### src/rtl/key_debounce_if.sv
// rtl/key_debounce_if.sv - raw key in, debounced level and busy flag out
interface key_debounce_if;
  logic key_i;
  logic key_o;
  logic busy_o;

  modport master (output key_i, input key_o, busy_o);
  modport slave  (input key_i, output key_o, busy_o);
endinterface

### src/rtl/key_debounce.sv
// rtl/key_debounce.sv - push-button synchronizer, press/release qualifier, optional auto-repeat
// Define KEY_AUTOREPEAT_EN to insert one-cycle low gaps while the key is held.
module key_debounce #(
  parameter int DEBOUNCE_CYCLES = 500000,
  parameter int HOLD_CYCLES     = 25000000,
  parameter int REPEAT_CYCLES   = 5000000,
  parameter int CNT_W           = 25
) (
  input  logic          clk,
  input  logic          rst_n,
  key_debounce_if.slave key
);

  localparam longint CNT_MAX = (longint'(1) << CNT_W) - 1;
  localparam logic [CNT_W-1:0] DB_LAST = CNT_W'(DEBOUNCE_CYCLES - 1);

  if (longint'(DEBOUNCE_CYCLES) > CNT_MAX || longint'(HOLD_CYCLES) > CNT_MAX ||
      longint'(REPEAT_CYCLES) > CNT_MAX) begin : g_cnt_w_too_narrow
    $error("key_debounce: CNT_W cannot hold the configured cycle counts");
  end

`ifdef KEY_AUTOREPEAT_EN
  localparam logic [CNT_W-1:0] HOLD_LAST   = CNT_W'(HOLD_CYCLES - 1);
  localparam logic [CNT_W-1:0] REPEAT_LAST = CNT_W'(REPEAT_CYCLES - 1);

  typedef enum logic [2:0] {
    IDLE      = 3'd0,
    PRESS_CHK = 3'd1,
    DOWN      = 3'd2,
    REL_CHK   = 3'd3,
    GAP       = 3'd4
  } state_t;
`else
  typedef enum logic [1:0] {
    IDLE      = 2'd0,
    PRESS_CHK = 2'd1,
    DOWN      = 2'd2,
    REL_CHK   = 2'd3
  } state_t;
`endif

  logic             sync1;
  logic             key_s;
  state_t           state;
  state_t           state_nxt;
  logic [CNT_W-1:0] cnt;
  logic             key_nxt;
  logic             busy_nxt;

  always_ff @(posedge clk or negedge rst_n) begin
    if (!rst_n) begin
      sync1 <= 1'b0;
      key_s <= 1'b0;
    end else begin
      sync1 <= key.key_i;
      key_s <= sync1;
    end
  end

`ifdef KEY_AUTOREPEAT_EN
  // Selects the hold interval for the first gap after a fresh DOWN entry, the repeat interval afterwards.
  logic first;
  logic gap_due;

  assign gap_due = first ? (cnt == HOLD_LAST) : (cnt == REPEAT_LAST);

  always_ff @(posedge clk or negedge rst_n) begin
    if (!rst_n) begin
      first <= 1'b1;
    end else if (state_nxt == GAP) begin
      first <= 1'b0;
    end else if (state_nxt == DOWN && state != DOWN && state != GAP) begin
      first <= 1'b1;
    end
  end
`endif

  always_comb begin
    state_nxt = state;
    case (state)
      IDLE: begin
        if (key_s) state_nxt = PRESS_CHK;
      end
      PRESS_CHK: begin
        if (!key_s)                state_nxt = IDLE;
        else if (cnt == DB_LAST)   state_nxt = DOWN;
      end
      DOWN: begin
        if (!key_s)                state_nxt = REL_CHK;
`ifdef KEY_AUTOREPEAT_EN
        else if (gap_due)          state_nxt = GAP;
`endif
      end
      REL_CHK: begin
        if (key_s)                 state_nxt = DOWN;
        else if (cnt == DB_LAST)   state_nxt = IDLE;
      end
`ifdef KEY_AUTOREPEAT_EN
      GAP: begin
        state_nxt = DOWN;
      end
`endif
      default: begin
        state_nxt = IDLE;
      end
    endcase
  end

  always_comb begin
    key_nxt  = (state_nxt == DOWN) || (state_nxt == REL_CHK);
    busy_nxt = (state_nxt == PRESS_CHK) || (state_nxt == REL_CHK);
  end

  // Counter saturates rather than wraps so a long hold never aliases back to a compare value.
  always_ff @(posedge clk or negedge rst_n) begin
    if (!rst_n) begin
      state      <= IDLE;
      cnt        <= '0;
      key.key_o  <= 1'b0;
      key.busy_o <= 1'b0;
    end else begin
      state      <= state_nxt;
      key.key_o  <= key_nxt;
      key.busy_o <= busy_nxt;
      if (state_nxt != state) begin
        cnt <= '0;
      end else if (cnt != {CNT_W{1'b1}}) begin
        cnt <= cnt + 1'b1;
      end
    end
  end

endmodule
### src/flat_wrapper.sv
// flat-port wrapper written by rule: the top's interface ports become plain ports
module key_debounce_flat 
#(
  parameter int DEBOUNCE_CYCLES = 500000,
  parameter int HOLD_CYCLES     = 25000000,
  parameter int REPEAT_CYCLES   = 5000000,
  parameter int CNT_W           = 25
)
  (clk, rst_n, key_key_i, key_key_o, key_busy_o);
  key_debounce_if key_i ();
  input  logic clk;
  input  logic rst_n;
  input wire logic [$bits(key_i.key_i)-1:0] key_key_i;
  output wire logic [$bits(key_i.key_o)-1:0] key_key_o;
  output wire logic [$bits(key_i.busy_o)-1:0] key_busy_o;
  assign key_i.key_i = key_key_i;
  assign key_key_o = key_i.key_o;
  assign key_busy_o = key_i.busy_o;
  key_debounce #(.DEBOUNCE_CYCLES(DEBOUNCE_CYCLES), .HOLD_CYCLES(HOLD_CYCLES), .REPEAT_CYCLES(REPEAT_CYCLES), .CNT_W(CNT_W)) u_core (.clk(clk), .rst_n(rst_n), .key(key_i));
endmodule
### config.mk
export PLATFORM = asap7
export DESIGN_NAME = key_debounce_flat
export DESIGN_NICKNAME = d
export VERILOG_FILES = /design/src/rtl/key_debounce_if.sv /design/src/rtl/key_debounce.sv /design/src/flat_wrapper.sv
export SDC_FILE = /design/constraint.sdc
export NUM_CORES = 1
export LEC_CHECK = 0
export ABC_AREA = 1
export BUFFER_PORTS_ARGS = -buffer_cell BUFx2_ASAP7_75t_R
export CAP_MARGIN = 20
export CORE_MARGIN = 2.5
export CORE_UTILIZATION = 60
export CORNER = BC
export DETAILED_ROUTE_END_ITERATION = 7
export GPL_TIMING_DRIVEN = 0
export PLACE_DENSITY_LB_ADDON = 0.2
export SLEW_MARGIN = 10
export SYNTH_ARGS = -nofsm -noshare
export SYNTH_HDL_FRONTEND = slang
export SYNTH_SLANG_ARGS = --single-unit
### constraint.sdc
# times in ps, capacitances in fF
create_clock -name clk -period 471 [get_ports clk]
set_clock_uncertainty 20 [all_clocks]
set_input_delay 23.55 -clock clk [delete_from_list [all_inputs] [get_ports clk]]
set_output_delay 23.55 -clock clk [all_outputs]
set_load 5 [all_outputs]
# Word-level counts from Yosys, hierarchy flattened
# Cells that the tools add are included.
[word_totals]
reg_bits = 31
input_bits = 3
output_inout_bits = 2
[classes]
n_addsub = 1
n_eq_ne = 9
mux = 9
n_reduce_logical = 4
[op_table]
columns = ["op", "count"]
rows = [
  ["two-way mux 25 bit", 2],
  ["adder 25 x 1 -> 25 bit (second input constant)", 1],
  ["equality test 25 x 19 -> 1 bit (second input constant)", 1],
  ["!= test 25 bit (second input constant)", 1],
  ["two-way mux 2 bit", 6],
  ["equality test 2 bit (second input constant)", 4],
  ["case mux 2 bit (4 select lines)", 1],
  ["equality test 2 x 1 -> 1 bit (second input constant)", 2],
  ["zero test 2 bit", 1],
  ["logical OR 1 bit", 2],
  ["!= test 2 bit", 1],
  ["nonzero test 2 bit", 1],
]

# Logic depth before layout (Yosys ltp)
# Gate-level depths: netlist of run 1.
[depth]
depth_word = 6
mapped_depth = 8
mapped_depth_nobuf = 7

# Least setup slack after synthesis of run 1
# No wires, ideal clock.
[synth_timing]
kind = "flip-flop to flip-flop"
startpoint = "reg u_core.cnt[0]"
endpoint = "reg u_core.cnt[3]"
setup_time_ps = 15.1
t_arrival_ps = 192.0
required_time_ps = 435.9
path_slack_ps = 243.9
stages_incl_launch_ff = 9
path_cell_list = "DFFASRHQNx1 -> NOR2x2 -> NAND2x2 -> NOR2x1 -> NAND2x1 -> OAI21x1 -> XOR2x2 -> BUFx12f -> AOI21x1"
[synth_via]
elab_chain_cells = 6
elab_cells_between_ends = 12
classes_between = "1 x add/sub; 3 x eq/ne; 7 x mux; 1 x reduce/logical"
[synth_rtl]
columns = ["item", "line_no", "rtl"]
rows = [
  ["start, declared", "key_debounce.sv:46", "logic [CNT_W-1:0] cnt;"],
  ["start signal, assigned", "key_debounce.sv:128", "cnt <= cnt + 1'b1;"],
  ["equality test 25 x 19 -> 1 bit", "key_debounce.sv:86, key_debounce.sv:96", ""],
  ["two-way mux 2 bit (on tied branches)", "key_debounce.sv:96, key_debounce.sv:86", ""],
  ["two-way mux 2 bit (on tied branches)", "key_debounce.sv:95, key_debounce.sv:85", ""],
  ["case mux 2 bit (4 select lines)", "key_debounce.sv:80", "case (state)"],
  ["!= test 2 bit", "key_debounce.sv:125", "if (state_nxt != state) begin"],
  ["two-way mux 25 bit / nonzero test 2 bit (equally long branches)", "--", ""],
]
# Several ways; a longest one is shown, not always the timed one. The select of a mux whose other input is x is not followed.
# A chain may end at the register's enable or synchronous reset.

# Worst setup path after layout of run 1
[layout_timing]
startpoint = "reg u_core.cnt[0]"
endpoint = "reg u_core.cnt[15]"
# The elaborated chain is that of the path after synthesis.

==> metrics, run 1 <==
Slew headroom 0.6993; clock transition at the registers of the reported paths 21 ps; Final setup viols 0; cts bufs inserted 5; Sw Share 0.3025; critical path class flip-flop to flip-flop; Gate power share 0.135; synthesized netlist cell count 180; number of different library cells in the post-synthesis netlist 21; CTS tree built; all-layer global routing usage 0.03798; remaining number of nets flagged by the antenna check after routing 0; Root Buffer BUFx2_ASAP7_75t_R; status finished with violations; flip-flop and latch count after synthesis 29; detail-routed via count per cell 5.777; category of cells accounting for the largest share of critical-path delay simple AND/OR/NAND/NOR gates; violation count after the first detailed-routing iteration 46; die outline area 138.9 um^2; CTS sink count 29; Flop pwr share 0.375; number of H-tree levels 2; global-route wire length before repair 683 um; element type at the critical path start flip-flop; crit path setup slack, layout 217.5 ps; Critical path buffers and inverters 1; commonest cells after routing, fill and taps aside 29 x NOR2x1_ASAP7_75t_R, 29 x DFFASRHQNx1_ASAP7_75t_R, 29 x TIEHIx1_ASAP7_75t_R; Clock Latency Late Sink 37 ps; count of standard-cell rows 24; M3 layer usage reported by global route 0.07890; Fin Hold WS -0.05694 ps; HP Class primary input to async pin; cells traversed along the worst timing path NOR2x2 -> NAND2x2 -> NOR2x1 -> NAND2x1 -> OAI21x1 -> XOR2x2 -> BUFx12f -> AOI21x1; failing checks hold timing; count of max-cap constraint violations 0; number of input and output port buffers inserted 4; achievable clock frequency 3945 MHz; Max stage delay cell, worst path DFFASRHQNx1_ASAP7_75t_R; largest incremental delay on the critical path 58 ps; Max rail drop VDD 0.001421 V; n_diodes 0; min cycle time layout 253.5 ps; summed negative setup slack over all endpoints 0 ps; post-CTS sizing 0; final global-route overflow total 0; cell area after synthesis 27.63 um^2; setup repair after global routing missed its margin no; endpoint class of the critical path flip-flop; Internal Dissipation 0.0001106 W; Final GP Congestion 0.5081; M4 Track Usage GR 0.01388; final hold viol count 1; leakage power summed over all cells 15.54 nW; worst endpoint data arrival time 256 ps; most congested layer reported by global routing M2; Clock Path Buffers 2; Avg WL per Cell 1.431 um; Synth Warn # 1; Register-to-Register Setup Slack 218 ps; Post-CTS Setup Repair Bufs 0; boundary pin count 5; area taken by multi-input logic gates 14.62 um^2; Final Slew Violations 0; fraction of the yosys area taken by sequential cells 0.3979; Crit Path Max Fanout 10; starting density of the core 0.6368; slew of the pin with the lowest slew margin 96.23 ps; sum of net half-perimeters after detailed placement 302.5 um; core region area 43.39 um^2; post-route clock period utilization 0.5381; net switching power 0.00004796 W; total of hold buffers inserted after clock tree synthesis 6; routed wire length 392 um; Power per Cell Area 4973 mW/mm^2; share of power burned in the clock network 0.491; layout filler cell count 214; area occupied by registers 10.99 um^2; via count of the first global-routing pass 1543; M2 global-route usage 0.07958; post-layout net count 228; maximum number of pins on one net before global-route repair 30; Synth Area per Inst 0.1535 um^2; detailed-routing iteration count for the pre-antenna-repair pass 2; signed area change from the synthesized netlist to the final layout 15.41%; share of cells above drive strength 1 0.2478; Req. time, crit path 474 ps; DRC 0; vias after detailed routing 1583; worst slack at placement 226.5 ps; chip width 11.79 um; height of the chip 11.79 um
## cell families (layout without fill, tap and decap cells)
family	after synthesis	after routing	share of synthesized area
flops	29	29	0.3979
other cells	1	29	0.001583
compound gates	26	26	0.1087
simple gates	74	74	0.2755
buf+inv	25	43	0.07124
xor+xnor	25	25	0.1451
## power groups by stage
stage | clock network, W | registers (W) | logic [W]
floorplan | 0 | 0.0000608 | 0.0000169
global placement | 0 | 0.0000609 | 0.0000200
detailed placement | 0 | 0.0000612 | 0.0000201
CTS | 0.0000784 | 0.0000594 | 0.0000212
global route | 0.0000811 | 0.0000595 | 0.0000222
finish | 0.0000778 | 0.0000594 | 0.0000214
## sequential cells by signal, summed over array words and instances, names as in the netlist
register,count
u_core.key.key_o,1
u_core.cnt,25
u_core.key_s,1
u_core.key.busy_o,1
u_core.sync1,1
## final cells by class
| type | count | area share |
|---|---|---|
| Multi-Input combinational cell | 125 | 0.4586 |
| Sequential cell | 29 | 0.3448 |
| Tap cell | 48 | 0.04390 |
| Tie cell | 29 | 0.03978 |
| Buffer | 4 | 0.03292 |
| Inverter | 21 | 0.02881 |
| Clock buffer | 8 | 0.02835 |
| Timing Repair Buffer | 10 | 0.02286 |
## tightest hold or removal path, stage by stage
cell	delay, ps
BUFx2_ASAP7_75t_R	10
BUFx2_ASAP7_75t_R	11
BUFx2_ASAP7_75t_R	41
## synthesized netlist by cell type, drive strengths merged
master	n	area [um^2]
AND2	3	0.2624
AND3	4	0.3499
AO21	1	0.08748
AOI21	24	2.799
BUF	4	1.050
DFFASRHQN	29	10.99
INV	21	0.9185
NAND2	25	2.304
NAND3	5	0.9331
NOR2	31	2.829
NOR3	3	0.6124
OAI21	1	0.1166
OR4	2	0.2041
OR5	1	0.1166
TIEHI	1	0.04374
XNOR2	7	1.123
XOR2	18	2.887
## path summary, 6_finish.rpt
| check | end | start | cells past startpoint |
|---|---|---|---|
| worst max-delay path | u_core.cnt[15]$_DFFE_PN0P_ | u_core.cnt[0]$_DFFE_PN0P_ | 8 |
| worst min-delay path | u_core.cnt[8]$_DFFE_PN0P_ | rst_n | 3 |
| worst max register to register | u_core.cnt[15]$_DFFE_PN0P_ | u_core.cnt[0]$_DFFE_PN0P_ | 8 |
| worst min register to register | u_core.key_s$_DFF_PN0_ | u_core.sync1$_DFF_PN0_ | 1 |
| max in group asynchronous | u_core.cnt[17]$_DFFE_PN0P_ | rst_n | 3 |
| min in group clk | u_core.key_s$_DFF_PN0_ | u_core.sync1$_DFF_PN0_ | 1 |
## layer usage
metal	up-vias	wire [um]
M7	-	0
M6	0	0
M5	0	7
M4	8	24
M3	53	210
M2	905	150
M1	617	-
## per-stage QoR
stage / instance area (um^2) / cells / total power [W] / utilization
finish: 31.89 / 274 / 0.0001586 / 0.7349
global route: 31.89 / 274 / 0.0001628 / 0.7349
CTS: 31.89 / 274 / 0.0001590 / 0.7349
detailed placement: 30.55 / 260 / 0.00008122 / 0.7040
global placement: 30.55 / 260 / 0.00008093 / 0.7040
floorplan: 28.85 / 208 / 0.00007766 / -
No activity file was read; power rests on OpenSTA's default activity.
==> inputs of run 2 (changes only) <==
- ABC_AREA: 1 -> 0
- clock period: 471 -> 250 ps (I/O delays scaled with it)
==> run 2 against run 1 <==
The run ends with setup timing unresolved. First-iteration DRC count decreased by 54%. Non-clock buffer count up 24. Critical endpoint is now u_core.cnt[22]$_DFFE_PN0P_. Setup slack got worse by 240 ps. Highest routed layer unchanged. Die area down 9.3%.
==> metrics, run 2 <==
xor/xnor cell area share of the yosys netlist 0.04269 (-0.1024); cell seen most often among critical-path stages OR5x1_ASAP7_75t_R; core utilization of the finished layout 0.7919 (+0.05699); category of cells accounting for the largest share of critical-path delay simple AND/OR/NAND/NOR gates; final global-route overflow total 0 (unchanged); worst slack at placement -41.75 ps (-268.2 ps); hold path start key_key_i; number of different library cells in the post-synthesis netlist 26 (+24%); Req. time, crit path 253 ps (-221 ps); net switching power 0.00007972 W (+66%); Fin Hold WS 1.576 ps (+1.633 ps); violation count after the first detailed-routing iteration 21 (-54%); critical path class flip-flop to flip-flop; top cell types by occurrence after synthesis 29 x DFFASRHQNx1_ASAP7_75t_R, 14 x INVx1_ASAP7_75t_R, 12 x OR3x1_ASAP7_75t_R; HP Class primary input to flip-flop; Area contributors post-synth DFFASRHQNx1_ASAP7_75t_R 47%, OAI21x1_ASAP7_75t_R 5.5%, AND3x2_ASAP7_75t_R 4.8%, OR4x1_ASAP7_75t_R 4.8%, OR3x1_ASAP7_75t_R 4.5%; Avg WL per Cell 1.569 um (+9.7%); Synth Warn # 1 (unchanged); slew of the pin with the lowest slew margin 92.33 ps (-3.901 ps); Crit Path Max Fanout 10 (unchanged); boundary pin count 5 (unchanged); Flop pwr share 0.432 (+0.057); largest incremental delay on the critical path 52 ps (-7 ps); combinational family with the most area after synthesis simple AND/OR/NAND/NOR gates; flip-flop and latch count after synthesis 29 (unchanged); height of the chip 11.22 um (-4.8%); Root Buffer BUFx2_ASAP7_75t_R; startpoint of the most critical setup path u_core.cnt[1]$_DFFE_PN0P_; placed cell count 226 (-13%); share of cells above drive strength 1 0.3889 (+0.1411); Clock Path Buffers 2 (unchanged); Power per Cell Area 8659 mW/mm^2 (+74%); Slew headroom 0.7115 (+0.01219); final non-filler cell total 260 (-5.1%); synthesized netlist cell count 150 (-17%); sum of net half-perimeters after detailed placement 263.9 um (-13%); routed wire length 408 um (+4.1%); n_diodes 0 (unchanged); share of synthesized cell area in and, or, nand and nor gates 0.3176 (+0.04218); worst endpoint data arrival time 275 ps (+19 ps); endpoint class of the critical path flip-flop; status finished with violations; cell area after synthesis 23.23 um^2 (-16%); Final GP Congestion 0.4873 (-4.1%); achievable clock frequency 3673 MHz (-6.9%); top register by number of flip-flops u_core.cnt; Max stage delay cell, worst path DFFASRHQNx1_ASAP7_75t_R; most frequent cell after synthesis DFFASRHQNx1_ASAP7_75t_R; Yosys top cell area share 0.4733 (+0.07543); vias after detailed routing 1659 (+4.8%); all-layer global routing usage 0.04076 (+0.002788); global-route wire length before repair 670 um (-1.9%); post-route clock period utilization 1.089 (+0.5508); Internal Dissipation 0.0001710 W (+55%); element type at the critical path start flip-flop; number of input and output port buffers inserted 4 (unchanged); cells traversed along the worst timing path OR5x1 -> OR5x1 -> OR4x1 -> AND2x4 -> XNOR2x1 -> BUFx6f -> AND3x2; starting density of the core 0.6352 (-0.001597); adder-cell share of the synthesized area 0 (unchanged); count of max-cap constraint violations 0 (unchanged); cell accounting for the most synthesized area DFFASRHQNx1_ASAP7_75t_R; clock transition at the registers of the reported paths 19 ps (-2 ps); core region area 36.57 um^2 (-16%); die outline area 125.9 um^2 (-9.3%); post-CTS sizing 0 (unchanged); remaining number of nets flagged by the antenna check after routing 0 (unchanged); compound-cell area share of the yosys netlist 0.1055 (-0.003246); commonest cells after routing, fill and taps aside 29 x DFFASRHQNx1_ASAP7_75t_R, 29 x TIEHIx1_ASAP7_75t_R, 21 x BUFx3_ASAP7_75t_R; share of power burned in the clock network 0.423 (-0.068); number of H-tree levels 2 (unchanged); Synth Area per Inst 0.1548 um^2 (+0.88%); min cycle time layout 272.2 ps (+18.76 ps); chip width 11.22 um (-4.8%); async set-reset flop share out of synthesis 1.000 (unchanged); leakage power summed over all cells 15.78 nW (+1.5%); Sw Share 0.3179 (+0.01546); Final setup viols 25 (+25); Critical path buffers and inverters 1 (unchanged); CTS sink count 29 (unchanged); Gate power share 0.145 (+0.010); cts bufs inserted 5 (unchanged); most frequently used flop master after synthesis DFFASRHQNx1_ASAP7_75t_R; post-layout net count 219 (-3.9%); source of the worst register-to-register timing path u_core.cnt[1]$_DFFE_PN0P_; DRC 0 (unchanged); final hold viol count 0 (-1); crit path setup slack, layout -22.22 ps (-239.8 ps); maximum number of pins on one net before global-route repair 30 (unchanged); detail-routed via count per cell 6.381 (+10%); fraction of the yosys area taken by sequential cells 0.4733 (+0.07543); via count of the first global-routing pass 1489 (-3.5%); Clock Latency Late Sink 36 ps (about the same); max reg flops 25 (unchanged); count of standard-cell rows 22 (-8.3%); setup repair after global routing missed its margin yes; signed area change from the synthesized netlist to the final layout 24.67%; layout filler cell count 156 (-27%); Max rail drop VDD 0.003258 V (+130%); failing checks setup timing; CTS tree built; detailed-routing iteration count for the pre-antenna-repair pass 2 (unchanged); Final Slew Violations 0 (unchanged)
-- run 2: cell type report --
type,count,area [um^2],area share
flip-flops and latches,29,10.99,0.3797
inverters,14,0.6124,0.02115
tie cells,29,1.268,0.04381
multi-input cells,99,10.82,0.3736
repair buffers,31,2.610,0.09013
clock buffers,7,0.6124,0.02115
well taps,44,1.283,0.04431
plain buffers,7,0.7582,0.02618
-- run 2: metrics by stage --
stage               setup TNS, ps  total power (W)  area (um^2)
detailed placement         -860.7        0.0001393        26.03
global route               -535.3        0.0002580        28.96
CTS                        -464.2        0.0002488        28.61
floorplan                  -409.2        0.0001327        24.45
finish                     -429.3        0.0002507        28.96
global placement           -850.0        0.0001390        26.03
-- run 2: worst paths after layout --
kind / to / slack [ps] / cells after the start
worst min-delay path: u_core.sync1$_DFF_PN0_ / 2 / 5
worst min register to register: u_core.key_s$_DFF_PN0_ / 12 / 1
min in group asynchronous: u_core.cnt[11]$_DFFE_PN0P_ / 4 / 4
worst max-delay path: u_core.cnt[22]$_DFFE_PN0P_ / -22 / 7
worst max register to register: u_core.cnt[22]$_DFFE_PN0P_ / -22 / 7
max in group asynchronous: u_core.cnt[15]$_DFFE_PN0P_ / 185 / 4
-- run 2: what timing repair did --
item	in CTS	in global routing
pin swaps	8	3
setup buffers	16	4
hold endpoints to repair	30	0
setup endpoints to repair	25	25
hold buffers	7	0
-- run 2: metal layers --
layer	GRT usage	wire (um)	vias up
M7	0	0	-
M6	0	0	0
M5	0.01017	7	0
M1	-	-	628
M2	0.08589	144	924
M3	0.08602	212	99
M4	0.01445	43	8
-- run 2: logic make-up after synthesis --
family,after synthesis
AO/OA/AOI/OAI,22
XOR/XNOR,6
buffers and inverters,21
flip-flops,29
other,1
AND/OR/NAND/NOR,71
-- run 2: power by group through the flow --
stage	registers (W)	logic, W	clock network (W)
5_1_grt	0.000108	0.0000383	0.000111
3_3_place_gp	0.000113	0.0000264	0
4_1_cts	0.000109	0.0000333	0.000107
2_1_floorplan	0.000112	0.0000205	0
3_5_place_dp	0.000113	0.0000266	0
6_report	0.000108	0.0000364	0.000106
-- run 2: worst register-to-register path, delay by kind of cell, from the launching register on --
kind	cells	stage delay [ps]
flip-flops	1	52
XOR/XNOR	1	20
AND/OR/NAND/NOR	5	144
buffers and inverters	1	24
==> inputs of run 3 (changes only) <==
- CORE_UTILIZATION: 60 -> 54
- PLACE_DENSITY_LB_ADDON: 0.2 -> 0.12
==> run 3 against run 2 <==
First-iteration DRC count up 62%. Via count rose by 2.8%. The flow still finishes with violations (setup timing). Critical path depth did not move. Core utilization shrank 5.1 points. Wire length up 7.4%. Sequential power barely moved. Highest routed layer unchanged. Final cell count is 4.6% higher. Largest cell class unchanged. Setup slack improved by 4.0 ps. Worst hold slack about the same.
==> metrics, run 3 (same netlist as run 2, synthesis figures left out) <==
final hold viol count 0 (unchanged); number of H-tree levels 2 (unchanged); M2 Wirelength 159 um (+10%); CTS tree built; share of power burned in the clock network 0.402 (-0.021); leakage power summed over all cells 16.99 nW (+7.6%); boundary pin count 5 (unchanged); critical path class flip-flop to flip-flop; maximum number of pins on one net before global-route repair 30 (unchanged); global-route wire length before repair 716 um (+6.9%); share of cells above drive strength 1 0.4159 (+0.02704); height of the chip 11.56 um (+3.0%); Final setup viols 25 (unchanged); Fin Hold WS 1.609 ps (+0.03265 ps); starting density of the core 0.5772 (-0.05799); commonest cells after routing, fill and taps aside 29 x BUFx3_ASAP7_75t_R, 29 x DFFASRHQNx1_ASAP7_75t_R, 29 x TIEHIx1_ASAP7_75t_R; DRC 0 (unchanged); Max rail drop VDD 0.003057 V (-6.1%); chip width 11.56 um (+3.0%); slew of the pin with the lowest slew margin 105.8 ps (+13.43 ps); Slew headroom 0.6695 (-0.04198); HP Class primary input to flip-flop; count of max-cap constraint violations 0 (unchanged); final global-route overflow total 0 (unchanged); cts bufs inserted 5 (unchanged); Gate power share 0.162 (+0.017); Clock Latency Late Sink 36 ps (about the same); total length of routed M4 wires 35 um (-19%); Sw Share 0.3308 (+0.01289); Internal Dissipation 0.0001658 W (-3.0%); signed area change from the synthesized netlist to the final layout 28.44%; min cycle time layout 268.2 ps (-4.037 ps); routed wire length 438 um (+7.4%); max reg flops 25 (unchanged); status finished with violations; net switching power 0.00008198 W (+2.8%); summed negative setup slack over all endpoints -355.2 ps (+74.08 ps); detailed-routing iteration count for the pre-antenna-repair pass 2 (unchanged); Req. time, crit path 253 ps (about the same); number of input and output port buffers inserted 4 (unchanged); Crit Path Max Fanout 6 (-4); Root Buffer BUFx2_ASAP7_75t_R; element type at the critical path start flip-flop; n_diodes 0 (unchanged); crit path setup slack, layout -18.19 ps (+4.037 ps); Power per Cell Area 8307 mW/mm^2 (-4.1%); Final Slew Violations 0 (unchanged); achievable clock frequency 3729 MHz (+1.5%); Flop pwr share 0.436 (+0.004); setup repair after global routing missed its margin yes; worst endpoint data arrival time 271 ps (-4 ps); Clock Path Buffers 2 (unchanged); endpoint class of the critical path flip-flop; vias after detailed routing 1705 (+2.8%); violation count after the first detailed-routing iteration 34 (+62%); core region area 40.24 um^2 (+10%); Avg WL per Cell 1.610 um (+2.6%); failing checks setup timing; remaining number of nets flagged by the antenna check after routing 0 (unchanged); top register by number of flip-flops u_core.cnt; CTS sink count 29 (unchanged); M3 wire length 236 um (+11%); detail-routed via count per cell 6.268 (-1.8%); die outline area 133.6 um^2 (+6.1%); clock transition at the registers of the reported paths 20 ps (about the same); Final GP Congestion 0.4910 (+0.76%); post-layout net count 228 (+4.1%); all-layer global routing usage 0.03957 (-0.001193); sum of net half-perimeters after detailed placement 282.3 um (+7.0%); via count of the first global-routing pass 1566 (+5.2%); post-route clock period utilization 1.073 (-0.01615); layout filler cell count 197 (+26%); count of standard-cell rows 23 (+4.5%)
## run 3: layout make-up
cell class / instances / area, um^2 / area share
flip-flops and latches: 29 / 10.99 / 0.3685
multi-input cells: 99 / 10.82 / 0.3627
repair buffers: 41 / 3.470 / 0.1163
well taps: 46 / 1.341 / 0.04497
tie cells: 29 / 1.268 / 0.04252
plain buffers: 6 / 0.7436 / 0.02493
inverters: 14 / 0.6124 / 0.02053
clock buffers: 8 / 0.5832 / 0.01955
## run 3: repair_timing
item                                   4_1_cts  5_1_grt
gates cloned                                 2        0
endpoints found under the hold margin       30        1
gates resized for setup                      3        1
pin swaps                                   11        6
setup endpoints to repair                   25       25
hold buffers                                 7        1
setup buffers                               18        9
## run 3: routing by layer
| metal | global-route usage | part of all wire | vias up |
|---|---|---|---|
| M7 | 0 | 0 | - |
| M6 | 0 | 0 | 0 |
| M5 | 0.009351 | 0.014 | 0 |
| M4 | 0.01330 | 0.080 | 7 |
| M3 | 0.08709 | 0.54 | 92 |
| M2 | 0.08040 | 0.36 | 959 |
| M1 | - | - | 647 |
## run 3: power by group through the flow
stage	Clock (W)	Combinational, W	Sequential [W]
after floorplan	0	0.0000205	0.000112
after global placement	0	0.0000265	0.000113
after detailed placement	0	0.0000267	0.000113
after CTS	0.000100	0.0000355	0.000109
after global routing	0.000105	0.0000422	0.000108
final	0.0000995	0.0000402	0.000108
## run 3: worst max-delay path, cell delays in order (launching register included)
cell	delay (ps)
DFFASRHQNx1_ASAP7_75t_R	50
OR5x1_ASAP7_75t_R	37
OR5x1_ASAP7_75t_R	35
OR4x1_ASAP7_75t_R	29
AND2x4_ASAP7_75t_R	17
XNOR2x1_ASAP7_75t_R	22
BUFx3_ASAP7_75t_R	23
AND3x2_ASAP7_75t_R	21
## run 3: per-stage QoR
step / cells / area [um^2] / total power (W) / util / worst slack, ps
final: 272 / 29.83 / 0.0002478 / 0.7413 / -18.19
after global routing: 272 / 29.83 / 0.0002558 / 0.7413 / -25.01
after CTS: 263 / 29.00 / 0.0002445 / 0.7207 / -19.48
after detailed placement: 228 / 26.08 / 0.0001395 / 0.6482 / -40.55
after global placement: 228 / 26.08 / 0.0001391 / 0.6482 / -41.65
after floorplan: 178 / 24.45 / 0.0001327 / - / -22.56
## run 3: worst paths after layout
check	startpoint	end	slack, ps	cells after the start
min reg2reg	u_core.sync1$_DFF_PN0_	u_core.key_s$_DFF_PN0_	11	1
max reg2reg	u_core.cnt[1]$_DFFE_PN0P_	u_core.cnt[19]$_DFFE_PN0P_	-18	7
min	key_key_i	u_core.sync1$_DFF_PN0_	2	5
min in group asynchronous	rst_n	u_core.key.key_o$_DFF_PN0_	10	5
max	u_core.cnt[1]$_DFFE_PN0P_	u_core.cnt[19]$_DFFE_PN0P_	-18	7
max in group asynchronous	rst_n	u_core.cnt[1]$_DFFE_PN0P_	169	5
